--- src/rtl/hc595_shift_engine_pkg.sv ---
// Shared types, default timing constants and width helpers for the 74HC595 serial driver.
package hc595_pkg;

    typedef enum logic [1:0] {
        IDLE,
        SHIFT_LO,
        SHIFT_HI,
        LATCH
    } state_t;

    localparam int unsigned DEF_INPUT_CLK_FREQ = 100_000_000;
    localparam int unsigned DEF_TICK_FREQ      = 1000;

    function automatic int unsigned tick_period(int unsigned clk_freq, int unsigned tick_freq);
        return clk_freq / tick_freq;
    endfunction

    localparam int unsigned PERIOD = tick_period(DEF_INPUT_CLK_FREQ, DEF_TICK_FREQ);

    function automatic int unsigned bit_cnt_width(int unsigned n);
        return (n < 2) ? 1 : $clog2(n);
    endfunction

    function automatic int unsigned phase_width(int unsigned half);
        return $clog2(half + 1);
    endfunction

endpackage

--- src/rtl/hc595_shift_engine_if.sv ---
// Data word in, 595 pin bundle out; master is the driver side, slave the consumer/observer side.
interface hc595_shift_engine_if #(
    parameter int unsigned N = 32
);
    logic [N-1:0] data_in;
    logic         RDY;
    logic         SRCLK;
    logic         RCLK;
    logic         SER;

    modport master (
        input  data_in,
        output RDY,
        output SRCLK,
        output RCLK,
        output SER
    );

    modport slave (
        output data_in,
        input  RDY,
        input  SRCLK,
        input  RCLK,
        input  SER
    );
endinterface

--- src/rtl/hc595_shift_engine_tick_gen.sv ---
// Free-running refresh divider producing a one-cycle enable pulse every PERIOD clocks.
module hc595_tick_gen
    import hc595_pkg::*;
#(
    parameter int unsigned INPUT_CLK_FREQ = DEF_INPUT_CLK_FREQ,
    parameter int unsigned TICK_FREQ      = DEF_TICK_FREQ
) (
    input  logic clk,
    input  logic rst_n,
    output logic en_pulse
);

    localparam int unsigned P  = tick_period(INPUT_CLK_FREQ, TICK_FREQ);
    localparam int unsigned CW = $clog2(P);

    logic [CW-1:0] cnt;

    // en_pulse is registered one count early so it is high exactly while cnt == P-1.
    always_ff @(posedge clk or negedge rst_n) begin
        if (!rst_n) begin
            cnt      <= '0;
            en_pulse <= 1'b0;
        end else begin
            if (cnt == CW'(P - 1)) begin
                cnt <= '0;
            end else begin
                cnt <= cnt + 1'b1;
            end
            en_pulse <= (cnt == CW'(P - 2));
        end
    end

endmodule

--- src/rtl/hc595_shift_engine.sv ---
// Frame FSM and shift register: on each refresh pulse shifts an N-bit word MSB-first into a 595 chain, then latches it.
module hc595_shift_engine
    import hc595_pkg::*;
#(
    parameter int unsigned INPUT_CLK_FREQ = DEF_INPUT_CLK_FREQ,
    parameter int unsigned TICK_FREQ      = DEF_TICK_FREQ,
    parameter int unsigned N              = 32,
    parameter int unsigned SRCLK_HALF     = 2
) (
    input  logic                  clk,
    input  logic                  rst_n,
    hc595_shift_engine_if.master  bus
);

    localparam int unsigned BCW = bit_cnt_width(N);
    localparam int unsigned PW  = phase_width(SRCLK_HALF);

    state_t          state;
    state_t          state_next;
    logic            en_pulse;
    logic [N-2:0]    shreg;
    logic [BCW-1:0]  bit_cnt;
    logic [PW-1:0]   phase;
    logic            phase_done;
    logic            last_bit;

    logic            rdy_q,   rdy_d;
    logic            srclk_q, srclk_d;
    logic            rclk_q,  rclk_d;
    logic            ser_q,   ser_d;

    hc595_tick_gen #(
        .INPUT_CLK_FREQ (INPUT_CLK_FREQ),
        .TICK_FREQ      (TICK_FREQ)
    ) u_tick (
        .clk      (clk),
        .rst_n    (rst_n),
        .en_pulse (en_pulse)
    );

    assign phase_done = (phase == PW'(SRCLK_HALF - 1));
    assign last_bit   = (bit_cnt == BCW'(N - 1));

    always_ff @(posedge clk or negedge rst_n) begin
        if (!rst_n) begin
            state   <= IDLE;
            rdy_q   <= 1'b1;
            srclk_q <= 1'b0;
            rclk_q  <= 1'b0;
            ser_q   <= 1'b0;
        end else begin
            state   <= state_next;
            rdy_q   <= rdy_d;
            srclk_q <= srclk_d;
            rclk_q  <= rclk_d;
            ser_q   <= ser_d;
        end
    end

    always_comb begin
        state_next = state;
        unique case (state)
            IDLE:     if (en_pulse)   state_next = SHIFT_LO;
            SHIFT_LO: if (phase_done) state_next = SHIFT_HI;
            SHIFT_HI: if (phase_done) state_next = last_bit ? LATCH : SHIFT_LO;
            LATCH:    if (phase_done) state_next = IDLE;
            default:                  state_next = IDLE;
        endcase
    end

    // Next values of the registered pins; SER only moves at frame start and on SRCLK falls.
    always_comb begin
        rdy_d   = (state_next == IDLE);
        srclk_d = (state_next == SHIFT_HI);
        rclk_d  = (state_next == LATCH);
        ser_d   = ser_q;
        if (state == IDLE && en_pulse) begin
            ser_d = bus.data_in[N-1];
        end else if (state == SHIFT_HI && phase_done) begin
            ser_d = last_bit ? 1'b0 : shreg[N-2];
        end
    end

    // The MSB goes straight to SER at load, so shreg only holds the N-1 bits still to be sent.
    always_ff @(posedge clk or negedge rst_n) begin
        if (!rst_n) begin
            shreg   <= '0;
            bit_cnt <= '0;
            phase   <= '0;
        end else begin
            if (state == IDLE || phase_done) begin
                phase <= '0;
            end else begin
                phase <= phase + 1'b1;
            end

            if (state == IDLE && en_pulse) begin
                shreg   <= bus.data_in[N-2:0];
                bit_cnt <= '0;
            end else if (state == SHIFT_HI && phase_done && !last_bit) begin
                shreg   <= {shreg[N-3:0], 1'b0};
                bit_cnt <= bit_cnt + 1'b1;
            end
        end
    end

    assign bus.RDY   = rdy_q;
    assign bus.SRCLK = srclk_q;
    assign bus.RCLK  = rclk_q;
    assign bus.SER   = ser_q;

endmodule

--- src/flat_wrapper.sv ---
// flat-port wrapper written by rule: the top's interface ports become plain ports
module hc595_shift_engine_flat import hc595_pkg::*;
#(
    parameter int unsigned INPUT_CLK_FREQ = DEF_INPUT_CLK_FREQ,
    parameter int unsigned TICK_FREQ      = DEF_TICK_FREQ,
    parameter int unsigned N              = 32,
    parameter int unsigned SRCLK_HALF     = 2
)
  (clk, rst_n, bus_data_in, bus_RDY, bus_SRCLK, bus_RCLK, bus_SER);
  hc595_shift_engine_if #(.N(N)) bus_i ();
  input  logic clk;
  input  logic rst_n;
  input wire logic [$bits(bus_i.data_in)-1:0] bus_data_in;
  output wire logic [$bits(bus_i.RDY)-1:0] bus_RDY;
  output wire logic [$bits(bus_i.SRCLK)-1:0] bus_SRCLK;
  output wire logic [$bits(bus_i.RCLK)-1:0] bus_RCLK;
  output wire logic [$bits(bus_i.SER)-1:0] bus_SER;
  assign bus_i.data_in = bus_data_in;
  assign bus_RDY = bus_i.RDY;
  assign bus_SRCLK = bus_i.SRCLK;
  assign bus_RCLK = bus_i.RCLK;
  assign bus_SER = bus_i.SER;
  hc595_shift_engine #(.INPUT_CLK_FREQ(INPUT_CLK_FREQ), .TICK_FREQ(TICK_FREQ), .N(N), .SRCLK_HALF(SRCLK_HALF)) u_core (.clk(clk), .rst_n(rst_n), .bus(bus_i));
endmodule
--- config.mk ---
export PLATFORM = asap7
export DESIGN_NAME = hc595_shift_engine_flat
export DESIGN_NICKNAME = d
export VERILOG_FILES = /design/src/rtl/hc595_shift_engine_pkg.sv /design/src/rtl/hc595_shift_engine_if.sv /design/src/rtl/hc595_shift_engine_tick_gen.sv /design/src/rtl/hc595_shift_engine.sv /design/src/flat_wrapper.sv
export SDC_FILE = /design/constraint.sdc
export NUM_CORES = 1
export LEC_CHECK = 0
export ABC_AREA = 1
export BUFFER_PORTS_ARGS = -buffer_cell BUFx4_ASAP7_75t_R
export CAP_MARGIN = 40
export CELL_PAD_IN_SITES_DETAIL_PLACEMENT = 0
export CELL_PAD_IN_SITES_GLOBAL_PLACEMENT = 1
export CORE_UTILIZATION = 35
export CORNER = TC
export DETAILED_ROUTE_END_ITERATION = 8
export PLACE_DENSITY = 0.61
export SYNTH_ARGS = -nofsm -noshare
export SYNTH_HDL_FRONTEND = slang
export SYNTH_HIERARCHICAL = 1
export SYNTH_MINIMUM_KEEP_SIZE = 0
export SYNTH_SLANG_ARGS = --single-unit
--- constraint.sdc ---
# times in ps, capacitances in fF
create_clock -name clk -period 440 [get_ports clk]
set_clock_uncertainty 5 [all_clocks]
set_input_delay 110 -clock clk [delete_from_list [all_inputs] [get_ports clk]]
set_output_delay 110 -clock clk [all_outputs]
set_load 2 [all_outputs]
==> metrics.log <==
INFO  metric setup_violations = 0
INFO  metric via_count_of_the_first_global_routing_pass = approximately 3700
INFO  metric synth.yosys.warnings = 34
INFO  metric power.ir.vdd_worst = ~1.7 mV
INFO  metric grt_first_pass_wirelength = 1.73 mm
INFO  metric initial_utilization = 35.9%
INFO  metric groute.usage.overall = 5.91%
INFO  metric max-cap-violations = 0
INFO  metric rows = 48
INFO  metric critical_path.cell_chain = NAND2x2 -> NOR2x2 -> BUFx3 -> NAND2x1 -> OAI21x1 -> NAND2x1 -> NAND2x2
INFO  metric finish.net_count = 568
INFO  metric number_of_placed_cells_counting_well_taps = 619
INFO  metric critical_path.max_stage_delay = approximately 86 ps
INFO  metric drt.antenna.violating_nets = 0
INFO  metric synthesis.instances = between 400 and 500
INFO  metric crit_path_dat = 384 ps
INFO  metric post_synth_instance_area = 61.4 sq um
INFO  metric fmax = 3020 MHz
INFO  metric leakagePower = 62.7 nW
INFO  metric unrepaired_setup_endpoints_after_global_routing = no
INFO  metric worst_path_max_delay_cell = DFFASRHQNx1
INFO  metric synth-main-ff-cell = DFFASRHQNx1
INFO  metric crit_fanout = 46
INFO  metric p_switching = 0.0752 mW
INFO  metric drt_m2_wl = 426 um
INFO  metric syn_avg_cell_area = 0.139 sq um
INFO  metric wl_per_cell = approximately 1.6 um
INFO  metric yosysTopAreaCell = DFFASRHQNx1
INFO  metric cts_setup_buffers = 0
INFO  metric design_power_total = roughly 0.28 mW
INFO  metric power.share.combinational = 5.9%
INFO  metric final_max_slew_violation_count = 0
INFO  metric die_area = 232 sq um
INFO  metric setup-tns-final = 0 ps
INFO  metric criticalPathCategory = register to register
INFO  metric drt_pre_antenna_iters = 3
INFO  metric total_via_count_after_detailed_routing = 3622
INFO  metric detail_route.iter0.violations = 100
INFO  metric outcome = finished, final reports clean
INFO  metric holdBufCountCts = 0
INFO  metric post_route_cells_drive_above_1_share = between 20% and 30%
INFO  metric synth-seq-cells = between 60 and 70
INFO  metric root_cell_of_the_clock_tree = BUFx4
INFO  metric min_path_type = register to register
INFO  metric clock_tree_from_tritoncts = built
INFO  metric synth_top_cell_area_share = between 30% and 40%
INFO  metric seq_pwr_share = 43.1%
INFO  metric synth.top_cells.by_area = DFFASRHQNx1 38%, OAI21x1 13%, NAND2x1 12%
INFO  metric nFillCells = approximately 900
INFO  metric final_period_minus_worst_setup_slack = between 300 and 400 ps
INFO  metric core = 171 sq um
INFO  metric cp_data_required_time = 492 ps
INFO  metric die_h = 15.2 um
INFO  metric fp.dieW = 15.2 um
INFO  metric layout.cells.non_filler = 635
INFO  metric globalRoute.totalOverflow = 0
INFO  metric wl_m4 = between 50 and 60 um
INFO  metric synth_async_sr_flop_share = 100%
INFO  metric slew_headroom = 46.5%
INFO  metric detailedPlacementHpwl = 718 um
INFO  metric power_report.internal_total = 0.203 mW
INFO  metric post_synth_num_cell_types = 25
INFO  metric drt_wl_total = about 1.0 mm
INFO  metric min_period_over_period = 75.3%
INFO  metric drc_errors = 0
INFO  metric m3_wirelength = 514 um
INFO  metric clock_tree.htree_level_count = 3
INFO  metric critPathLaunchType = register
INFO  metric post_synth_most_frequent_cells = 86 x NAND2x1, 67 x OAI21x1, 63 x INVx1, 62 x DFFASRHQNx1, 37 x NAND2x2
INFO  metric max-clock-path-buffers = 2
INFO  metric power.density_cell_area = 3930 nW/um^2
INFO  metric setup.reg_to_reg.worst_slack = around 110 ps
INFO  metric io-pin-count = 38
INFO  metric timing_hold_violations_final = 0
INFO  metric worst_slew_pin_tran = ~170 ps
INFO  metric setup.worst_path.end_class = register
INFO  metric vias_per_cell = between 5 and 6
INFO  metric grt_start_max_net_pins = between 40 and 50
INFO  metric clk_pin_slew = roughly 22 ps
INFO  metric numCtsBuffers = 9
INFO  metric yosysMostFrequentCell = NAND2x1
INFO  metric n_antenna_cell = 0
INFO  metric synth_to_final_area_change = 15.3%
INFO  metric io_buffers = 37
INFO  metric pwr-share-clk = 51.0%
INFO  metric tritoncts_num_sinks = 62
INFO  metric synth-seq-area-share = between 30% and 40%
INFO  metric cts_resized = 0
INFO  metric sw_frac_of_total = 27.0%
INFO  metric insertion_delay_of_the_later_clocked_pin_in_the_worst_skew_pair = approximately 63 ps
INFO  metric place_congestion = about 0.51
-- critical path, delay by kind of cell (launching register included) --
kind / cells / cell delay (ps)
AOI/OAI and AO/OA: 1 / 18
buffers and inverters: 1 / 74
and+or+nand+nor: 5 / 129
DFF: 1 / 86
-- per-layer routing --
metal | track usage, % | vias to the layer above | part of all wire (%)
M3 | 11.7 | 83 | 50
M5 | 2.11 | 0 | 3.2
M1 | - | 1471 | -
M6 | 0 | 0 | 0
M4 | 1.87 | 29 | 5.0
M7 | 0 | - | 0
M2 | 13.2 | 2039 | 42
-- power groups by stage --
stage	combinational (mW)	clock (mW)	sequential [mW]
after global routing	0.0174	0.151	0.120
after CTS	0.0164	0.145	0.120
after global placement	0.0164	0	0.124
after detailed placement	0.0163	0	0.124
after floorplan	0.00376	0	0.124
final	0.0163	0.142	0.120
-- sequential cells by signal (all words and copies together), names as in the netlist --
register                count
u_core/u_tick/en_pulse      1
u_core/phase                2
u_core/bit_cnt              5
u_core/bus.RDY              1
u_core/bus.SER              1
u_core/bus.SRCLK            1
u_core/bus.RCLK             1
u_core/u_tick/cnt          17
u_core/state                2
u_core/shreg               31
-- worst paths after layout --
path,from,to,depth (start not counted)
min in group asynchronous,rst_n,u_core/shreg[11]$_DFFE_PN0P_,1
hold reg to reg,u_core/shreg[0]$_DFFE_PN0P_,u_core/shreg[0]$_DFFE_PN0P_,1
max in group asynchronous,rst_n,u_core/shreg[15]$_DFFE_PN0P_,2
setup / recovery,u_core/state[0]$_DFF_PN0_,u_core/shreg[18]$_DFFE_PN0P_,7
hold / removal,u_core/shreg[0]$_DFFE_PN0P_,u_core/shreg[0]$_DFFE_PN0P_,1
setup reg to reg,u_core/state[0]$_DFF_PN0_,u_core/shreg[18]$_DFFE_PN0P_,7
-- cell usage in the layout, fill, tap and decap left out, drive strengths merged --
cell / Yosys / final
BUF: 22 / 58
NAND3: 8 / 8
XNOR2: 4 / 4
TIEHI: 2 / 62
OA21: 1 / 1
NOR3: 5 / 5
DFFASRHQN: 62 / 62
AND3: 5 / 5
AND2: 6 / 6
AOI21: 14 / 14
OAI21: 67 / 67
AND4: 3 / 3
XOR2: 6 / 6
NOR2: 44 / 44
NAND2: 123 / 123
AO21: 4 / 4
INV: 64 / 67
-- area by class of cell --
class                   count  area, sq um  share of cell area (%)
clock buffers              13         1.71                    2.41
repair buffers             45         4.53                    6.41
multi-input cells         290         32.4                    45.8
flip-flops and latches     62         23.5                    33.2
tie cells                  62         2.71                    3.83
inverters                  64         2.81                    3.98
clock inverters             3        0.262                   0.371
well taps                  96         2.80                    3.96
-- cells by family (layout without fill, tap and decap cells) --
family	count (synthesis)	in the layout	synth area share [%]
simple gates	194	194	34.0
buf+inv	86	125	8.77
compound gates	86	86	16.1
flops	62	62	38.3
other cells	2	62	0.143
xor+xnor	10	10	2.64
-- through the flow --
| stage | util, % | setup slack [ps] | cell area (sq um) | hold slack [ps] |
|---|---|---|---|---|
| 3_3_place_gp | 40.3 | 115 | 68.8 | 53.1 |
| 4_1_cts | 41.4 | 111 | 70.7 | 54.7 |
| 5_1_grt | 41.4 | 93.2 | 70.7 | 55.1 |
| 6_report | 41.4 | 108 | 70.7 | 54.7 |
| 2_1_floorplan | - | 169 | 64.0 | 51.7 |
| 3_5_place_dp | 40.3 | 114 | 68.8 | 54.5 |
Note: power is estimated with default switching activity, not from simulation.
